--- src/rtl/updown_counter_param.sv ---
// Up/down counter stepped by an internal clock-enable prescaler, with
// synchronous load, wrap/saturate limit handling and a registered terminal-count pulse.
module updown_counter_param #(
    parameter int WIDTH = 4,
    parameter int DIV   = 25000000
) (
    input  logic             clk,
    input  logic             rst,
    input  logic             en,
    input  logic             mode,
    input  logic             sat,
    input  logic             load,
    input  logic [WIDTH-1:0] load_val,
    output logic [WIDTH-1:0] count,
    output logic             tick,
    output logic             tc
);

    localparam int               PRE_W   = (DIV > 1) ? $clog2(DIV) : 1;
    localparam logic [PRE_W-1:0] PRE_MAX = PRE_W'(DIV - 1);
    localparam logic [WIDTH-1:0] CNT_MAX = '1;

    logic [PRE_W-1:0] pre;
    logic             at_limit;
    logic [WIDTH-1:0] stepped;

    // Gated by rst so the strobe drops the instant reset asserts.
    assign tick = en & ~rst & (pre == PRE_MAX);

    // Plain modulo arithmetic already yields the wrapped value at a limit.
    always_comb begin
        at_limit = mode ? (count == CNT_MAX) : (count == '0);
        stepped  = mode ? count + 1'b1 : count - 1'b1;
    end

    // NOTE: sequential state uses non-blocking assignments so every register
    // samples pre-edge values, independent of statement order.
    always_ff @(posedge clk or posedge rst) begin
        if (rst) begin
            pre <= '0;
        end else if (load || tick) begin
            pre <= '0;
        end else if (en) begin
            pre <= pre + 1'b1;
        end
    end

    always_ff @(posedge clk or posedge rst) begin
        if (rst) begin
            count <= '0;
            tc    <= 1'b0;
        end else if (load) begin
            count <= load_val;
            tc    <= 1'b0;
        end else if (tick) begin
            tc    <= at_limit;
            count <= (at_limit && sat) ? count : stepped;
        end else begin
            tc    <= 1'b0;
        end
    end

endmodule

--- config.mk ---
export PLATFORM = ihp-sg13g2
export DESIGN_NAME = updown_counter_param
export DESIGN_NICKNAME = d
export VERILOG_FILES = /design/src/rtl/updown_counter_param.sv
export SDC_FILE = /design/constraint.sdc
export NUM_CORES = 1
export LEC_CHECK = 0
export ABC_AREA = 1
export BUFFER_PORTS_ARGS = -buffer_cell sg13g2_buf_2
export CORE_AREA = 20 20 108 111
export CTS_BUF_LIST = sg13g2_buf_8
export DETAILED_ROUTE_END_ITERATION = 10
export DIE_AREA = 0 0 128 131
export SLEW_MARGIN = 20
export SYNTH_ARGS = -nofsm -noshare
export SYNTH_HDL_FRONTEND = slang
export SYNTH_SLANG_ARGS = --single-unit
--- constraint.sdc ---
create_clock -name clk -period 4.9 [get_ports clk]
set_input_delay 0.49 -clock clk [delete_from_list [all_inputs] [get_ports clk]]
set_output_delay 0.49 -clock clk [all_outputs]
set_load 0.01 [all_outputs]
==> impl_metrics.py, run 1 <==
metrics = {
    "final_layout": {
        "syn2layout_area_growth_pct": 12.97,
        "drive_gt1_share_pct": 14.69,
        "fillers": 484,
        "final_cells": 245,
        "n_antenna_cell": 0,
        "fin_area_um2": 3382,
        "nets": 255,
    },
    "clocking": {
        "holdBufCountCts": 0,
        "htree_levels": 3,
        "cts_resized": 0,
        "cts.clk_slew.worst_paths_ns": 0.02,
        "cts_setup_buffers": 0,
        "cts_root_buf": "buf_8",
        "cts_inserted_buffers": 9,
        "cts_tree": "built",
        "clkSinkCount": 30,
        "clk_latency_ns": 0.17,
        "clk_path_buf_depth": 2,
    },
    "sta": {
        "clock.fmax_ghz": 0.5343,
        "drv_fanout": 0,
        "hold_viol": 0,
        "tightestPinTransition_ns": 0.3202,
        "skew_ns": 0.001847,
        "timing.final.crit_share_pct": 38.19,
        "relSlewSlack_pct": 87.23,
        "drv_slew": 0,
        "fin_setup_tns_ns": 0,
        "grt_setup_unrepaired": "no",
        "whs_ns": 0.2815,
        "finalSetupViolations": 0,
        "min_period_ns": 1.872,
    },
    "floorplan": {
        "nWellTaps": 0,
        "floorplan.rows": 23,
        "start_util_pct": 39.20,
        "dieArea_um2": 16770,
        "core-area_um2": 7637,
        "ios": 16,
        "die_w_um": 128,
        "fp.dieH_um": 131,
    },
    "synth": {
        "yosysWarnings": 1,
        "ys_ff_latch": 30,
        "avgSynthCellArea_um2": 13.99,
        "syn_area_um2": 2994,
        "synth_fp_nets": 224,
        "yosys.cell_types.count": 24,
        "netlist_instances": 214,
        "seq_area_frac_synth_pct": 49.09,
    },
    "placement": {
        "placedCellCount": 234,
        "globalplace.congestion": 0.5016,
        "port_buffers": 15,
        "dpl_cell_area_um2": 3159,
        "dpl.hpwl_mm": 3.725,
    },
    "critical_path": {
        "crit_arrival_ns": 1.38,
        "cp_max_fo": 8,
        "startpoint_type": "input port",
        "end_kind": "output port",
        "worstSetupPathType": "in -> out",
        "required_ns": 4.41,
    },
    "drt": {
        "vias": 1383,
        "avgRoutedWirePerCell_um": 19.26,
        "ant_nets": 0,
        "via_per_inst": 5.645,
        "drc": 0,
        "dr.pass1.iters": 4,
        "wl_mm": 4.719,
        "drtIter0Drc": 52,
    },
    "flow_run": {
        "drv_cap": 0,
    },
    "global_routing": {
        "grt_max_degree": 9,
        "grt_pass1_wl_mm": 7.956,
        "grt_pass1_vias": 1431,
        "antenna_found_initial": 0,
        "grtUsageTotal_pct": 4.274,
        "grt-ovfl-total": 0,
    },
    "power": {
        "vdd_drop_max_mv": 1.516,
        "leakage_nw": 277.3,
        "p_per_area_nw_per_um2": 173.4,
    },
    "outcome": {
        "status": "finished, final reports clean",
    },
    "min_path": {
        "hold_path_class": "reg -> reg",
    },
}
[sequential cells by signal, indices dropped and copies added, names as in the netlist]
signal	count
pre	25
count	4
tc	1
[cells in the final DEF, fill, tap and decap left out, types with 2 or more instances in the layout]
cell type,n
a21oi_1,12
buf_1,7
buf_2,15
buf_8,9
dfrbpq_1,30
inv_1,38
nand2_1,27
nand2_2,5
nand3_1,10
nand4_1,6
nor2_1,32
nor2b_1,7
nor2b_2,2
nor3_1,18
nor3_2,2
nor4_1,3
o21ai_1,10
xnor2_1,5
[critical path, stage by stage]
cell	delay [ns]
buf_2	0.08
inv_1	0.13
nor4_1	0.20
nand3_1	0.13
nor4_1	0.20
buf_2	0.15
[final cells by class]
type	instances	area, um2	area share [%]
Clock buffer	9	212.3	6.277
Sequential cell	30	1470	43.45
Inverter	37	203.2	6.009
Clock inverter	2	10.89	0.3219
Timing Repair Buffer	22	186.9	5.526
Multi-Input combinational cell	145	1299	38.41
[worst paths after layout]
kind / from / to / slack, ns / cells after the start
worst max register to register: pre[0] / pre[22] / 3.41 / 8
worst min-delay path: pre[10] / pre[10] / 0.28 / 2
max in group asynchronous: rst / pre[23] / 3.80 / 4
worst min register to register: pre[10] / pre[10] / 0.28 / 2
min in group asynchronous: rst / pre[19] / 0.64 / 2
worst max-delay path: en / tick / 3.03 / 6
[per-stage QoR]
stage	utilization (%)	power, mW	setup WS [ns]
6_report	44.29	0.5866	3.028
2_1_floorplan	-	0.3721	2.948
3_5_place_dp	41.36	0.3864	3.003
3_3_place_gp	41.36	0.3859	2.967
5_1_grt	44.29	0.6071	2.898
4_1_cts	44.29	0.5916	3.000
[logic make-up (layout without fill, tap and decap cells)]
family	count (synthesis)	after routing	share of synthesized area [%]
and+or+nand+nor	116	116	33.33
buffers and inverters	39	70	7.515
DFF	30	30	49.09
AOI/OAI and AO/OA	24	24	7.636
xor gates and xnor gates	5	5	2.424
[per-layer routing]
layer	global-route usage (%)	wire (um)	vias up	part of all wire [%]
Metal1	-	-	775	-
Metal2	9.773	2444	605	52
Metal3	7.519	2260	3	48
Metal4	0	14	0	0.30
Metal5	0	0	-	0
[where the power goes]
part | switching (mW) | internal, mW | total (mW)
logic | 0.0228 | 0.0160 | 0.0388
registers | 0.00472 | 0.340 | 0.345
clock network | 0.0672 | 0.135 | 0.203
total | 0.0948 | 0.492 | 0.587
[cell usage after synthesis]
cell type	count	area [um2]
a21oi_1	12	108.9
a21oi_2	1	14.52
a221oi_1	1	14.52
and2_1	1	9.072
and3_1	1	12.70
buf_1	1	7.258
buf_4	1	14.52
dfrbpq_1	30	1470
inv_1	36	196.0
inv_2	1	7.258
nand2_1	27	196.0
nand2_2	5	54.43
nand2b_1	1	9.072
nand3_1	10	90.72
nand4_1	6	65.32
nor2_1	32	232.2
nor2_2	1	10.89
nor2b_1	7	63.50
nor2b_2	2	25.40
nor3_1	18	163.3
nor3_2	2	32.66
nor4_1	3	32.66
o21ai_1	10	90.72
xnor2_1	5	72.58
(Power assumes the default switching activity.)
==> run 2, diff against run 1 <==
==> constraint.sdc (replaced) <==
create_clock -name clk -period 1.6 [get_ports clk]
set_input_delay 0.16 -clock clk [delete_from_list [all_inputs] [get_ports clk]]
set_output_delay 0.16 -clock clk [all_outputs]
set_load 0.01 [all_outputs]
==> impl_metrics.py, run 2 (synthesis results as in run 1) <==
metrics = {
    "outcome": {
        "status": "finished, final reports clean",
    },
    "sta": {
        "grt_setup_unrepaired": "no",
        "drv_fanout": 0,
        "finalSetupViolations": 0,
        "fin_setup_tns_ns": 0,
        "tightestPinTransition_ns": 0.3138,
        "skew_ns": 0.0008765,
        "relSlewSlack_pct": 87.49,
        "setup_ws_ns": 0.1305,
        "timing.final.crit_share_pct": 91.85,
        "hold_viol": 0,
        "min_period_ns": 1.470,
        "clock.fmax_ghz": 0.6805,
        "drv_slew": 0,
    },
    "drt": {
        "drtIter0Drc": 56,
        "via_per_inst": 5.829,
        "ant_nets": 0,
        "wl_mm": 4.669,
        "vias": 1434,
        "dr.pass1.iters": 4,
        "drc": 0,
        "avgRoutedWirePerCell_um": 18.98,
    },
    "global_routing": {
        "gr-usage-metal2_pct": 9.773,
        "use_metal4_pct": 0.08190,
        "grt-ovfl-total": 0,
        "grt.busiest_layer": "Metal2",
        "grt_pass1_vias": 1449,
        "grt_max_degree": 9,
        "antenna_found_initial": 0,
        "gr-usage-metal3_pct": 7.239,
        "grt_pass1_wl_mm": 7.869,
        "grtUsageTotal_pct": 4.213,
    },
    "clocking": {
        "htree_levels": 3,
        "clkSinkCount": 30,
        "cts_root_buf": "buf_8",
        "holdBufCountCts": 0,
        "cts_resized": 0,
        "cts_inserted_buffers": 9,
        "cts_setup_buffers": 0,
        "cts.clk_slew.worst_paths_ns": 0.02,
        "cts_tree": "built",
        "clk_latency_ns": 0.17,
        "clk_path_buf_depth": 2,
    },
    "floorplan": {
        "dieArea_um2": 16770,
        "core-area_um2": 7637,
        "floorplan.rows": 23,
        "nWellTaps": 0,
        "fp.dieH_um": 131,
        "start_util_pct": 39.20,
        "die_w_um": 128,
        "ios": 16,
    },
    "critical_path": {
        "startpoint_type": "flip-flop",
        "cp_max_fo": 5,
        "worstSetupPathType": "reg -> reg",
        "timing.rr.end": "pre[24]",
        "r2r_slack_ns": 0.13,
        "worstReg2RegStart": "pre[0]",
        "crit_path_start": "pre[0]",
        "crit_end": "pre[24]",
        "required_ns": 1.65,
        "crit_arrival_ns": 1.52,
        "end_kind": "flip-flop",
        "reg2reg_depth": 9,
    },
    "final_layout": {
        "final_common_cell": "inv_1",
        "fillers": 479,
        "mostFrequentLayoutCells": "37 x inv_1, 32 x nor2_1, 30 x dfrbpq_1",
        "syn2layout_area_growth_pct": 13.27,
        "nets": 256,
        "n_antenna_cell": 0,
        "largest_reg_flops": 25,
        "drive_gt1_share_pct": 15.04,
        "regMostFlops": "pre",
        "largestRegisters": "pre: 25 flops, count: 4 flops, tc: 1 flops",
    },
    "placement": {
        "dpl.hpwl_mm": 3.701,
        "pre_cts_ws_ns": 0.1621,
        "port_buffers": 15,
        "globalplace.congestion": 0.5045,
    },
    "power": {
        "p_per_area_nw_per_um2": 530.1,
        "vdd_drop_max_mv": 9.010,
        "leakage_nw": 277.4,
    },
    "flow_run": {
        "drv_cap": 0,
    },
    "min_path": {
        "hold_path_class": "in -> reg",
    },
}
==> run 2: worst min path at each step <==
stage / from / to / slack (ns) / cells after the start
after global placement: pre[10] / pre[10] / 0.27 / 2
after global routing: en / pre[9] / 0.20 / 2
final: en / pre[9] / 0.19 / 2
after floorplan: en / pre[9] / 0.25 / 1
after detailed placement: pre[10] / pre[10] / 0.28 / 2
after CTS: en / pre[9] / 0.18 / 2
==> run 2: report_power, final <==
group	switching (mW)	internal, mW	total (mW)
Sequential	0.0139	1.04	1.06
Clock	0.207	0.415	0.622
Combinational	0.0710	0.0491	0.120
Total	0.292	1.51	1.80
==> run 2: area by class of cell <==
type                       instances  area, um2  area share, %
sequential                        30       1470          43.34
clock buffer                       9      212.3          6.260
clock inverter                     2      10.89         0.3210
inverter                          37      205.0          6.046
timing repair buffer              23      194.1          5.725
multi-input combinational        145       1299          38.31
==> run 2: critical path, cell delays in order, from the launching register on <==
cell and delay, ns:
dfrbpq_1 0.20, nand2_2 0.06, nor2b_2 0.06, nand4_1 0.17, nor3_2 0.16, nand4_1 0.31, nor3_2 0.18, nand2_2 0.09
nand2_2 0.04, nor2b_2 0.09
==> run 2: through the flow <==
stage               total power, mW  cells  hold slack, ns  cell area [um2]  utilization (%)
floorplan                     1.139    214          0.2509             2996                -
global placement              1.183    235          0.2748             3168            41.48
detailed placement            1.185    235          0.2810             3168            41.48
CTS                           1.815    246          0.1805             3391            44.40
global route                  1.861    246          0.1969             3391            44.40
finish                        1.798    246          0.1889             3391            44.40
==> run 2: per-layer routing <==
layer   part of all wire, %  wire length [um]  vias up
Metal4                  1.9                88        0
Metal5                    0                 0        -
Metal2                   51              2366      632
Metal1                    -                 -      775
Metal3                   47              2213       27
==> run 3, diff against run 2 <==
==> constraint.sdc (replaced) <==
create_clock -name clk -period 1.6 [get_ports clk]
set_input_delay 0.08 -clock clk [delete_from_list [all_inputs] [get_ports clk]]
set_output_delay 0.08 -clock clk [all_outputs]
set_load 0.01 [all_outputs]
==> impl_metrics.py, run 3 (synthesis results as in run 1) <==
metrics = {
    "outcome": {
        "status": "finished, final reports clean",
    },
    "final_layout": {
        "final_common_cell": "inv_1",
        "fillers": 470,
        "multiInputGateArea_um2": 1299,
        "syn2layout_area_growth_pct": 13.21,
        "n_antenna_cell": 0,
        "drive_gt1_share_pct": 14.63,
        "mostFrequentLayoutCells": "38 x inv_1, 32 x nor2_1, 30 x dfrbpq_1",
        "regMostFlops": "pre",
        "nets": 256,
        "largest_reg_flops": 25,
        "largestRegisters": "pre: 25 flops, count: 4 flops, tc: 1 flops",
        "register_area_um2": 1470,
    },
    "critical_path": {
        "cp_max_fo": 5,
        "crit_arrival_ns": 1.42,
        "worstSetupPathType": "reg -> reg",
        "crit_chain": "nand2_2 > inv_2 > nand4_1 > nor3_2 > nand4_1 > buf_1 > nor3_2 > nand2_2 > nand2_2 > nor2b_2",
        "cp_slowest_cell": "dfrbpq_1",
        "startpoint_type": "flip-flop",
        "required_ns": 1.65,
        "cp_num_buf_inv": 2,
        "crit_top_cell": "nand2_2",
        "path_delay_family": "simple AND/OR/NAND/NOR gates",
        "slowest_delay_ns": 0.21,
        "end_kind": "flip-flop",
    },
    "sta": {
        "grt_setup_unrepaired": "no",
        "fin_setup_tns_ns": 0,
        "relSlewSlack_pct": 90.07,
        "hold_viol": 0,
        "finalSetupViolations": 0,
        "drv_slew": 0,
        "setup_ws_ns": 0.2319,
        "skew_ns": 0.002792,
        "whs_ns": 0.1239,
        "drv_fanout": 0,
        "tightestPinTransition_ns": 0.2489,
        "clock.fmax_ghz": 0.7309,
        "min_period_ns": 1.368,
        "timing.final.crit_share_pct": 85.51,
    },
    "clocking": {
        "clk_path_buf_depth": 2,
        "cts_resized": 0,
        "clk_latency_ns": 0.17,
        "clkSinkCount": 30,
        "cts_root_buf": "buf_8",
        "cts_setup_buffers": 0,
        "holdBufCountCts": 0,
        "htree_levels": 3,
        "cts.clk_slew.worst_paths_ns": 0.02,
        "cts_inserted_buffers": 9,
        "cts_tree": "built",
    },
    "drt": {
        "vias": 1393,
        "wl_mm": 4.767,
        "dr.pass1.iters": 4,
        "drtIter0Drc": 63,
        "wl_metal4_um": 115,
        "via_per_inst": 5.663,
        "wl_metal3_mm": 2.255,
        "ant_nets": 0,
        "drc": 0,
        "avgRoutedWirePerCell_um": 19.38,
        "wl_metal2_mm": 2.396,
    },
    "floorplan": {
        "floorplan.rows": 23,
        "die_w_um": 128,
        "fp.dieH_um": 131,
        "ios": 16,
        "core-area_um2": 7637,
        "dieArea_um2": 16770,
        "nWellTaps": 0,
        "start_util_pct": 39.20,
    },
    "placement": {
        "globalplace.congestion": 0.5145,
        "pre_cts_ws_ns": 0.2363,
        "dpl.hpwl_mm": 3.758,
        "port_buffers": 15,
    },
    "min_path": {
        "hold_path_class": "in -> reg",
    },
    "power": {
        "p_clk_share_pct": 34.6,
        "seq_power_share_pct": 58.8,
        "p_comb_share_pct": 6.6,
        "p_per_area_nw_per_um2": 530.2,
        "switching_power_mw": 0.2913,
        "p_int_mw": 1.505,
        "swShare_pct": 16.21,
        "leakage_nw": 278.2,
        "power_mw": 1.797,
        "vdd_drop_max_mv": 8.155,
    },
    "global_routing": {
        "grt_pass1_vias": 1425,
        "grtUsageTotal_pct": 4.298,
        "grt-ovfl-total": 0,
        "antenna_found_initial": 0,
        "grt_pass1_wl_mm": 7.999,
        "grt_max_degree": 9,
    },
    "flow_run": {
        "drv_cap": 0,
    },
}
[run 3: cell count changes in the layout (fill, tap and decap cells not counted)]
cell / previous run / this run
inv_2: 2 / 1
inv_1: 37 / 38
[run 3: area by class of cell]
type | instances | share of cell area, %
inverter | 37 | 5.996
clock inverter | 2 | 0.3212
multi-input combinational | 145 | 38.33
timing repair buffer | 23 | 5.728
sequential | 30 | 43.36
clock buffer | 9 | 6.263
[run 3: worst paths after layout]
check | startpoint | cells after the start | end | slack, ns
worst min register to register | pre[10] | 2 | pre[10] | 0.29
max in group asynchronous | rst | 4 | pre[0] | 0.88
worst min-delay path | en | 2 | pre[9] | 0.12
min in group asynchronous | rst | 2 | pre[24] | 0.23
worst max register to register | pre[3] | 10 | pre[24] | 0.23
worst max-delay path | pre[3] | 10 | pre[24] | 0.23
[run 3: worst register-to-register path, delay by kind of cell, from the launching register on]
kind          cells  stage delay (ns)
simple gates      8             0.86
flops             1             0.21
buf+inv           2             0.18
[run 3: metal layers]
metal	share of wire [%]	global-route usage (%)	vias to the layer above
Metal5	0	0	-
Metal4	2.4	0	0
Metal3	47	7.303	15
Metal2	50	10.16	600
Metal1	-	-	778
[run 3: power by group through the flow]
stage | sequential, mW | combinational, mW | clock [mW]
after floorplan | 1.06 | 0.0752 | 0
after global placement | 1.06 | 0.119 | 0
after detailed placement | 1.06 | 0.121 | 0
after CTS | 1.06 | 0.120 | 0.639
after global routing | 1.06 | 0.134 | 0.671
final | 1.06 | 0.119 | 0.622
[run 3: stage by stage]
| step | instances | utilization (%) | instance area [um2] |
|---|---|---|---|
| CTS | 246 | 44.38 | 3389 |
| floorplan | 214 | - | 2994 |
| detailed placement | 235 | 41.46 | 3166 |
| global placement | 235 | 41.46 | 3166 |
| global route | 246 | 44.38 | 3389 |
| finish | 246 | 44.38 | 3389 |
